<file path="config.mk">
export PLATFORM = asap7
export DESIGN_NAME = iir_biquad_sequencer_flat
export DESIGN_NICKNAME = d
export VERILOG_FILES = /design/src/rtl/iir_seq_pkg.sv /design/src/rtl/iir_biquad_sequencer_if.sv /design/src/rtl/iir_mac_unit.sv /design/src/rtl/iir_biquad_sequencer.sv /design/src/flat_wrapper.sv
export SDC_FILE = /design/constraint.sdc
export NUM_CORES = 2
export LEC_CHECK = 0
export ABC_AREA = 1
export BUFFER_PORTS_ARGS = -buffer_cell BUFx2_ASAP7_75t_R
export CAP_MARGIN = 15
export CORE_MARGIN = 1.5
export CORE_UTILIZATION = 35
export CORNER = WC
export CTS_CLUSTER_DIAMETER = 30
export DETAILED_ROUTE_END_ITERATION = 6
export PLACE_DENSITY = 0.55
export REMOVE_ABC_BUFFERS = 1
export SYNTH_ARGS = -nofsm -noshare
export SYNTH_HDL_FRONTEND = slang
export SYNTH_HIERARCHICAL = 1
export SYNTH_MINIMUM_KEEP_SIZE = 0
export SYNTH_SLANG_ARGS = --single-unit
</file>
<file path="constraint.sdc">
# times in ps, capacitances in fF
create_clock -name clk -period 9890 [get_ports clk]
set_input_delay 494.5 -clock clk [delete_from_list [all_inputs] [get_ports clk]]
set_output_delay 494.5 -clock clk [all_outputs]
set_load 2 [all_outputs]
</file>
<file path="src/rtl/iir_seq_pkg.sv">
// Shared types, constants and result narrowing for the biquad sequencer.
// Define IIR_SAT_EN to clamp each stage result; otherwise results wrap.
package iir_seq_pkg;

  localparam int unsigned DATA_W    = 16;
  localparam int unsigned PROD_W    = 32;
  localparam int unsigned ACC_W     = 36;
  localparam int unsigned FRAC_BITS = 14;
  localparam int unsigned NUM_TAPS  = 5;

  localparam logic signed [DATA_W-1:0] COEF_UNITY = 16'sd16384;

  localparam int unsigned B0 = 0;
  localparam int unsigned B1 = 1;
  localparam int unsigned B2 = 2;
  localparam int unsigned A1 = 3;
  localparam int unsigned A2 = 4;

  typedef enum logic [1:0] {IDLE, MAC, WB, DONE} state_t;

  // Drop the Q2.14 fraction (floor), then clamp or wrap to 16 bits.
  function automatic logic signed [DATA_W-1:0] narrow(input logic signed [ACC_W-1:0] acc);
    logic signed [ACC_W-1:0] sh;
    sh = acc >>> FRAC_BITS;
`ifdef IIR_SAT_EN
    if (sh > 36'sd32767)       return 16'sh7fff;
    else if (sh < -36'sd32768) return 16'sh8000;
    else                       return DATA_W'(sh);
`else
    return DATA_W'(sh);
`endif
  endfunction

endpackage

</file>
<file path="src/rtl/iir_biquad_sequencer_if.sv">
// Sample stream, status and coefficient-write bus of the biquad sequencer.
interface iir_biquad_sequencer_if
  import iir_seq_pkg::*;
#(
  parameter int unsigned COEF_AW = 5
);
  logic                     in_valid;
  logic signed [DATA_W-1:0] in_sample;
  logic                     in_ready;
  logic                     out_valid;
  logic signed [DATA_W-1:0] out_sample;
  logic                     overrun;
  logic                     coef_we;
  logic [COEF_AW-1:0]       coef_addr;
  logic signed [DATA_W-1:0] coef_wdata;
  logic                     coef_commit;
  logic                     commit_pending;

  modport master (
    output in_valid, in_sample, coef_we, coef_addr, coef_wdata, coef_commit,
    input  in_ready, out_valid, out_sample, overrun, commit_pending
  );

  modport slave (
    input  in_valid, in_sample, coef_we, coef_addr, coef_wdata, coef_commit,
    output in_ready, out_valid, out_sample, overrun, commit_pending
  );
endinterface

</file>
<file path="src/rtl/iir_mac_unit.sv">
// Shared signed 16x16 multiplier with a 36-bit clear/add/subtract accumulator.
module iir_mac_unit
  import iir_seq_pkg::*;
(
  input  logic                     clk,
  input  logic                     reset,
  input  logic                     en,
  input  logic                     clr,
  input  logic                     sub,
  input  logic signed [DATA_W-1:0] coef,
  input  logic signed [DATA_W-1:0] data,
  output logic signed [ACC_W-1:0]  acc
);
  logic signed [PROD_W-1:0] prod_c;
  logic signed [ACC_W-1:0]  prod_ext_c;
  logic signed [ACC_W-1:0]  base_c;

  assign prod_c     = coef * data;
  assign prod_ext_c = {{(ACC_W-PROD_W){prod_c[PROD_W-1]}}, prod_c};
  assign base_c     = clr ? '0 : acc;

  always_ff @(posedge clk or posedge reset) begin
    if (reset)   acc <= '0;
    else if (en) acc <= sub ? (base_c - prod_ext_c) : (base_c + prod_ext_c);
  end
endmodule

</file>
<file path="src/rtl/iir_biquad_sequencer.sv">
// Time-multiplexed DF-I biquad cascade with shadow/active coefficient banks.
// Build option: IIR_SAT_EN selects saturating stage results (default wraps).
module iir_biquad_sequencer
  import iir_seq_pkg::*;
#(
  parameter int unsigned NUM_STAGES = 4,
  parameter int unsigned COEF_AW    = $clog2(5*NUM_STAGES)
)(
  input  logic                   clk,
  input  logic                   reset,
  iir_biquad_sequencer_if.slave  bus
);
  localparam int unsigned NUM_COEF = NUM_TAPS * NUM_STAGES;
  localparam int unsigned STAGE_W  = (NUM_STAGES > 1) ? $clog2(NUM_STAGES) : 1;

  state_t state, state_nxt;
  logic [STAGE_W-1:0] stage;
  logic [2:0]         step;

  logic signed [DATA_W-1:0] shadow [NUM_COEF];
  logic signed [DATA_W-1:0] active [NUM_COEF];
  logic signed [DATA_W-1:0] x1 [NUM_STAGES];
  logic signed [DATA_W-1:0] x2 [NUM_STAGES];
  logic signed [DATA_W-1:0] y1 [NUM_STAGES];
  logic signed [DATA_W-1:0] y2 [NUM_STAGES];
  logic signed [DATA_W-1:0] cur_x;

  logic                     in_ready, out_valid, overrun, commit_pending;
  logic signed [DATA_W-1:0] out_sample;

  logic                     accept_c, mac_en_c, wb_en_c, last_c;
  logic [COEF_AW-1:0]       coef_sel_c;
  logic signed [DATA_W-1:0] mac_data_c;
  logic signed [DATA_W-1:0] y_c;
  logic signed [ACC_W-1:0]  acc;

  assign bus.in_ready       = in_ready;
  assign bus.out_valid      = out_valid;
  assign bus.out_sample     = out_sample;
  assign bus.overrun        = overrun;
  assign bus.commit_pending = commit_pending;

  always_ff @(posedge clk or posedge reset) begin
    if (reset) state <= IDLE;
    else       state <= state_nxt;
  end

  // Next state and per-cycle datapath strobes.
  always_comb begin
    state_nxt = state;
    accept_c  = 1'b0;
    mac_en_c  = 1'b0;
    wb_en_c   = 1'b0;
    last_c    = (stage == STAGE_W'(NUM_STAGES-1));
    case (state)
      IDLE: if (bus.in_valid) begin
        accept_c  = 1'b1;
        state_nxt = MAC;
      end
      MAC: begin
        mac_en_c = 1'b1;
        if (step == 3'(A2)) state_nxt = WB;
      end
      WB: begin
        wb_en_c   = 1'b1;
        state_nxt = last_c ? DONE : MAC;
      end
      DONE:    state_nxt = IDLE;
      default: state_nxt = IDLE;
    endcase
  end

  // Tap operand selection: step order is b0,b1,b2,a1,a2.
  always_comb begin
    coef_sel_c = COEF_AW'(NUM_TAPS * 32'(stage) + 32'(step));
    mac_data_c = '0;
    case (step)
      3'(B0):  mac_data_c = cur_x;
      3'(B1):  mac_data_c = x1[stage];
      3'(B2):  mac_data_c = x2[stage];
      3'(A1):  mac_data_c = y1[stage];
      3'(A2):  mac_data_c = y2[stage];
      default: mac_data_c = '0;
    endcase
  end

  iir_mac_unit u_mac (
    .clk   (clk),
    .reset (reset),
    .en    (mac_en_c),
    .clr   (step == 3'(B0)),
    .sub   (step >= 3'(A1)),
    .coef  (active[coef_sel_c]),
    .data  (mac_data_c),
    .acc   (acc)
  );

  assign y_c = narrow(acc);

  // Sequencing, history and output registers.
  always_ff @(posedge clk or posedge reset) begin
    if (reset) begin
      stage      <= '0;
      step       <= '0;
      cur_x      <= '0;
      in_ready   <= 1'b1;
      out_valid  <= 1'b0;
      out_sample <= '0;
      overrun    <= 1'b0;
      for (int i = 0; i < NUM_STAGES; i++) begin
        x1[i] <= '0;
        x2[i] <= '0;
        y1[i] <= '0;
        y2[i] <= '0;
      end
    end else begin
      in_ready  <= (state_nxt == IDLE);
      out_valid <= (state_nxt == DONE);
      if (bus.in_valid && state != IDLE) overrun <= 1'b1;
      if (accept_c) begin
        stage <= '0;
        step  <= '0;
        cur_x <= bus.in_sample;
      end
      if (mac_en_c) step <= step + 3'd1;
      if (wb_en_c) begin
        x2[stage] <= x1[stage];
        x1[stage] <= cur_x;
        y2[stage] <= y1[stage];
        y1[stage] <= y_c;
        cur_x     <= y_c;
        step      <= '0;
        if (last_c) out_sample <= y_c;
        else        stage      <= stage + STAGE_W'(1);
      end
    end
  end

  // Coefficient banks: the copy happens on any idle edge once a commit is pending.
  always_ff @(posedge clk or posedge reset) begin
    if (reset) begin
      commit_pending <= 1'b0;
      for (int i = 0; i < NUM_COEF; i++) begin
        shadow[i] <= ((i % NUM_TAPS) == 0) ? COEF_UNITY : '0;
        active[i] <= ((i % NUM_TAPS) == 0) ? COEF_UNITY : '0;
      end
    end else begin
      if (bus.coef_we && (32'(bus.coef_addr) < NUM_COEF))
        shadow[bus.coef_addr] <= bus.coef_wdata;
      if (state == IDLE && commit_pending) active <= shadow;
      if (bus.coef_commit)    commit_pending <= 1'b1;
      else if (state == IDLE) commit_pending <= 1'b0;
    end
  end
endmodule
</file>
<file path="src/flat_wrapper.sv">
// flat-port wrapper written by rule: the top's interface ports become plain ports
module iir_biquad_sequencer_flat import iir_seq_pkg::*;
#(
  parameter int unsigned NUM_STAGES = 4,
  parameter int unsigned COEF_AW    = $clog2(5*NUM_STAGES)
)
  (clk, reset, bus_in_valid, bus_in_sample, bus_coef_we, bus_coef_addr, bus_coef_wdata, bus_coef_commit, bus_in_ready, bus_out_valid, bus_out_sample, bus_overrun, bus_commit_pending);
  iir_biquad_sequencer_if #(.COEF_AW(COEF_AW)) bus_i ();
  input  logic clk;
  input  logic reset;
  input wire logic [$bits(bus_i.in_valid)-1:0] bus_in_valid;
  input wire logic [$bits(bus_i.in_sample)-1:0] bus_in_sample;
  input wire logic [$bits(bus_i.coef_we)-1:0] bus_coef_we;
  input wire logic [$bits(bus_i.coef_addr)-1:0] bus_coef_addr;
  input wire logic [$bits(bus_i.coef_wdata)-1:0] bus_coef_wdata;
  input wire logic [$bits(bus_i.coef_commit)-1:0] bus_coef_commit;
  output wire logic [$bits(bus_i.in_ready)-1:0] bus_in_ready;
  output wire logic [$bits(bus_i.out_valid)-1:0] bus_out_valid;
  output wire logic [$bits(bus_i.out_sample)-1:0] bus_out_sample;
  output wire logic [$bits(bus_i.overrun)-1:0] bus_overrun;
  output wire logic [$bits(bus_i.commit_pending)-1:0] bus_commit_pending;
  assign bus_i.in_valid = bus_in_valid;
  assign bus_i.in_sample = bus_in_sample;
  assign bus_i.coef_we = bus_coef_we;
  assign bus_i.coef_addr = bus_coef_addr;
  assign bus_i.coef_wdata = bus_coef_wdata;
  assign bus_i.coef_commit = bus_coef_commit;
  assign bus_in_ready = bus_i.in_ready;
  assign bus_out_valid = bus_i.out_valid;
  assign bus_out_sample = bus_i.out_sample;
  assign bus_overrun = bus_i.overrun;
  assign bus_commit_pending = bus_i.commit_pending;
  iir_biquad_sequencer #(.NUM_STAGES(NUM_STAGES), .COEF_AW(COEF_AW)) u_core (.clk(clk), .reset(reset), .bus(bus_i));
endmodule
</file>
# After elaboration in Yosys (flattened, before gate mapping)

Index checks and enable logic that the tools add are counted.

Register bits after elaboration: 975
Output and inout bits: 20
Logic and storage cells: 150
Input bits: 42

$lt $le $gt $ge: 7
Equality and inequality tests: 9
Multiplexer cells: 45
Bitwise operators: 3
Add/subtract/negate cells: 5
$mul: 2
Reductions and logical operators: 13

Operators by type and width:

| kind                                                                  | count |
|---|---|
| 320-bit bitwise mux                                                   | 1 |
| 64-bit bitwise mux                                                    | 4 |
| 16-bit 2-to-1 mux                                                     | 14 |
| 16-bit binary-select mux with 2-bit select                            | 4 |
| 16-bit binary-select mux with 5-bit select                            | 1 |
| 16-bit demux with 5-bit select                                        | 1 |
| 16-bit case mux with 5 select lines                                   | 1 |
| 36-bit 2-to-1 mux                                                     | 2 |
| 36-bit by 32-bit adder with 36-bit output                             | 1 |
| 36-bit by 32-bit subtractor with 36-bit output                        | 1 |
| 16-bit demux with 2-bit select                                        | 1 |
| 16-bit by 16-bit multiplier with 32-bit output                        | 1 |
| 6-bit >= comparator (second input constant)                           | 2 |
| 2-bit 2-to-1 mux                                                      | 6 |
| 5-bit NOT with 6-bit output                                           | 2 |
| 3-bit 2-to-1 mux                                                      | 3 |
| 2-bit == test (second input constant)                                 | 4 |
| 2-bit case mux with 4 select lines                                    | 1 |
| 3-bit by 2-bit == test with 1-bit output (second input constant)      | 2 |
| 6-bit by 1-bit < comparator with 1-bit output (second input constant) | 1 |
| 1-bit 2-to-1 mux                                                      | 6 |
| 2-bit nonzero test                                                    | 3 |
| 5-bit by 3-bit adder with 5-bit output                                | 1 |
| 1-bit logical AND                                                     | 5 |
| other kinds (15)                                                      | 16 |

# Depth between registers and ports, before layout

Depth in word-level cells: 9
Gate-level depth with buffers: 51
Mapped depth without buffers: 46

# By module

The synthesis kept the hierarchy.

By module, submodules not included:

| module               | cells an instance | times used | seq. area each (um^2) | area each (um^2) |
|---|---|---|---|---|
| iir_biquad_sequencer | 4567              | 1          | 349.891               | 665.927 |
| iir_mac_unit         | 2244              | 1          | 13.647                | 237.552 |

# Least setup slack after synthesis

OpenSTA, ideal clock, no wires.

Kind: reg2reg
Start point: reg u_core.stage[0]
End point: reg u_core.u_mac.acc[34]
Setup slack: 7632.5 ps
Data arrival time: 2220.3 ps
Buffers on the path: 5
Clock period less this slack: 2257.5 ps
Library setup time: 37.2 ps
Cell stages (with the launch flop): 53
Data required time: 9852.8 ps
Cells stage by stage: DFFASRHQNx1 > BUFx6f > NOR2x1 > BUFx2 > INVx1 > FAx1 > AND2x2 > FAx1 > BUFx2 > INVx1 > NOR2x2 > OAI21x1 > NAND2x1 > OAI21x1 > NAND2x1 > BUFx3 > BUFx2 > AND2x2 > (+17 left out) > INVx3 > NAND3x2 > NOR2x2 > NAND3x1 > NOR3x1 > AOI21x1 > NAND2x2 > INVx2 > OAI21x1 > NAND2x2 > NOR2x2 > AOI21x1 > INVx1 > OAI21x1 > NOR2x1 > OAI21x1 > NAND2x1 > AOI21x1

Cells in the longest elaborated chain, start to end: 9
Elaborated cells between the ends (all ways): 24
Those cells by class: add/sub (3); mul (2); mux (17); bitwise (2)

Ends and longest elaborated chain:

| item                                                                                                               | line                        | source |
|---|---|---|
| from (decl)                                                                                                        | iir_biquad_sequencer.sv:17  | `logic [STAGE_W-1:0] stage;` |
| from (signal assigned)                                                                                             | iir_biquad_sequencer.sv:134 | `else stage <= stage + STAGE_W'(1);` |
| 3-bit by 2-bit multiplier with 5-bit output                                                                        | iir_biquad_sequencer.sv:75  | `coef_sel_c = COEF_AW'(NUM_TAPS * 32'(stage) + 32'(step));` |
| 5-bit by 3-bit adder with 5-bit output                                                                             | iir_biquad_sequencer.sv:75  |  |
| 5-bit NOT with 6-bit output (implied by the code)                                                                  | iir_biquad_sequencer.sv:93  | `.coef (active[coef_sel_c]),` |
| 16-bit binary-select mux with 5-bit select                                                                         | iir_biquad_sequencer.sv:93  |  |
| 16-bit 2-to-1 mux (implied by the code) (2 in series)                                                              | iir_biquad_sequencer.sv:93  |  |
| 16-bit by 16-bit multiplier with 32-bit output *                                                                   | iir_mac_unit.sv:18          | `assign prod_c = coef * data;` |
| 36-bit by 32-bit adder with 36-bit output / 36-bit by 32-bit subtractor with 36-bit output (equally long branches) | iir_mac_unit.sv:24          | `else if (en) acc <= sub ? (base_c - prod_ext_c) : (base_c + prod_ext_c);` |
| 36-bit 2-to-1 mux *                                                                                                | iir_mac_unit.sv:24          |  |
| to (signal assigned)                                                                                               | iir_mac_unit.sv:24          |  |
| to (decl)                                                                                                          | iir_mac_unit.sv:12          | `output logic signed [ACC_W-1:0] acc` |

Mark *: on every way between the ends. The rest lies on a longest branch, timed or not. The select of a mux whose other input is x is not followed.
A chain may end at the register's enable or synchronous reset.

# Worst setup path in the final report

Start point: reg u_core.step[0]
End point: reg u_core.u_mac.acc[29]

Cells in the longest elaborated chain, start to end: 8
Elaborated cells between the ends (all ways): 17
Those cells by class: add/sub (3); mul (1); order compare (1); eq/ne (4); mux (6); bitwise (1); reduce/logical (1)

Ends and longest elaborated chain:

| item                                                                                                               | line                        | source |
|---|---|---|
| from (decl)                                                                                                        | iir_biquad_sequencer.sv:18  | `logic [2:0] step;` |
| from (signal assigned)                                                                                             | iir_biquad_sequencer.sv:125 | `if (mac_en_c) step <= step + 3'd1;` |
| 5-bit by 3-bit adder with 5-bit output                                                                             | iir_biquad_sequencer.sv:75  |  |
| 5-bit NOT with 6-bit output (implied by the code)                                                                  | iir_biquad_sequencer.sv:93  |  |
| 16-bit binary-select mux with 5-bit select                                                                         | iir_biquad_sequencer.sv:93  |  |
| 16-bit 2-to-1 mux (implied by the code) (2 in series)                                                              | iir_biquad_sequencer.sv:93  |  |
| 16-bit by 16-bit multiplier with 32-bit output                                                                     | iir_mac_unit.sv:18          |  |
| 36-bit by 32-bit adder with 36-bit output / 36-bit by 32-bit subtractor with 36-bit output (equally long branches) | iir_mac_unit.sv:24          |  |
| 36-bit 2-to-1 mux *                                                                                                | iir_mac_unit.sv:24          |  |

Marked as above.

==> metrics.txt <==
status=finished, final reports clean; R2R Setup Slk=7302 ps; TritonCTS clock tree=built; CP Launch Type=flip-flop; CP max-delay cell=FAx1; via/cell ratio=7.18; WL/cell=2.44 um; Final Hold Viols=0; antenna viol nets, final=0; post-layout min period=2588 ps; # port buffers=approximately 60; Final setup viols=0; Worst path max stage delay=181 ps; share of cells above drive strength 1=0.137; worst rel slew slack=0.0542; Worst Setup End Kind=flip-flop; WP data required=9984 ps; DR iter-0 viols=1,412; vias in the first global route=50,800; Total Routing Usage GR=0.0810; routed via count=roughly 57,000; worst-margin pin slew=a little over 300 ps; final period utilization=0.262; hold-fix buffers at CTS=0; FMAX=0.386 GHz; GPL Wtd Cong=around 0.55; Worst-Skew Late Latency=139 ps; Initial Utilization=0.352; Mapped Avg Cell Area=approximately 0.13 um^2; ant diodes=0; Worst Hold Class=flip-flop to flip-flop; M4 WL=roughly 1400 um; H-tree levels=2; Post-DP HPWL=13,100 um; worst clock skew=20.3 ps; Max Used Layer=M5; die height=53.2 um; final setup TNS=0 ps; most frequent cells in the layout=NOR2x1, INVx1, DFFASRHQNx1, TIEHIx1, AO21x1; final slew viol count=0; Core Box Area=2500 um^2; RSZ-0062 raised after global routing=no; Synth Warn #=34; WS Path Type=flip-flop to flip-flop; CTS Sinks=953; Final nets=7,621; Die W=53.2 um; Layout area overhead=7.98%; wire length on M3=9660 um; Resize count post-CTS=0; clk buf depth=3; Setup Fix Bufs, Post-CTS=0; DP Cell Count=7,847; Synth Cell Area=just under 900 um^2; grt ovf=0; commonest non-fill, non-tap cell in the layout=NOR2x1; wl on M2=between 8000 and 9000 um; WL final=about 19,000 um; CP arrival=2682 ps; CTS root buf=BUFx16f; clk slew on worst S/H paths=22 ps; drt first pass iters=5; largest net degree at the start of global routing=90; CP Max Fanout=45; most used cell along the critical path=AOI21x1; CTS Buf Count=55; first-pass GRT wire length=29,600 um; Layout Cells excl Fill=7,949; drc violations=0; # rows=185; WHS=approximately 86 ps; IO Count=62; Max-cap violations=0; Post-Synthesis Cells=6,595; Die Area=between 2000 and 3000 um^2
## critical path: cells and delay by family, from the launching register on
family / cells / cell delay, ps
buffers and inverters: 11 / 691
adder cells (fa/ha/maj): 5 / 560
AO/OA/AOI/OAI: 15 / 512
flip-flops: 1 / 126
XOR/XNOR: 2 / 107
AND/OR/NAND/NOR: 13 / 496
## per-stage QoR
stage	cell area, um^2	utilization	setup WS (ps)
after floorplan	889	-	3193
after global placement	921	0.368	7339
after detailed placement	921	0.368	7317
after CTS	951	0.380	7304
after global routing	951	0.380	7164
final	951	0.380	7302
## layer usage
metal  global-route usage  up-vias
M4                 0.0112      148
M2                  0.207    33700
M5                0.00865        0
M7                      0        -
M6                      0        0
M1                      -    20600
M3                  0.167     2588
## cell type report
type,count,area (um^2)
fillers,12100,1550
multi-input cells,4189,442
flip-flops and latches,953,361
inverters,1011,44.6
tie cells,953,41.7
clock buffers,87,28.1
well taps,557,16.2
repair buffers,184,15.2
clock inverters,15,2.13
## state kept, by name, summed over array words and instances, names as in the netlist
signal	cells
u_core/bus.commit_pending	1
u_core/x1	64
u_core/u_mac/acc	30
u_core/bus.in_ready	1
u_core/bus.out_valid	1
u_core/x2	64
u_core/stage	2
u_core/y2	64
u_core/cur_x	16
u_core/active	320
u_core/state	2
u_core/bus.overrun	1
u_core/shadow	320
u_core/step	3
u_core/y1	64
## final timing paths
path | startpoint | end | cells past startpoint
worst max-delay path | u_core/step[0] | u_core/u_mac/acc[29] | 46
worst min-delay path | u_core/u_mac/acc[4] | u_core/u_mac/acc[4] | 1
max in group asynchronous | reset | u_core/active[297] | 6
min in group asynchronous | reset | u_core/y1[6] | 2
worst min register to register | u_core/u_mac/acc[4] | u_core/u_mac/acc[4] | 1
worst max register to register | u_core/step[0] | u_core/u_mac/acc[29] | 46
Power is left out: the tool's default activity adds up to more than one toggle a clock period on the data nets, which glitch-free logic cannot reach.
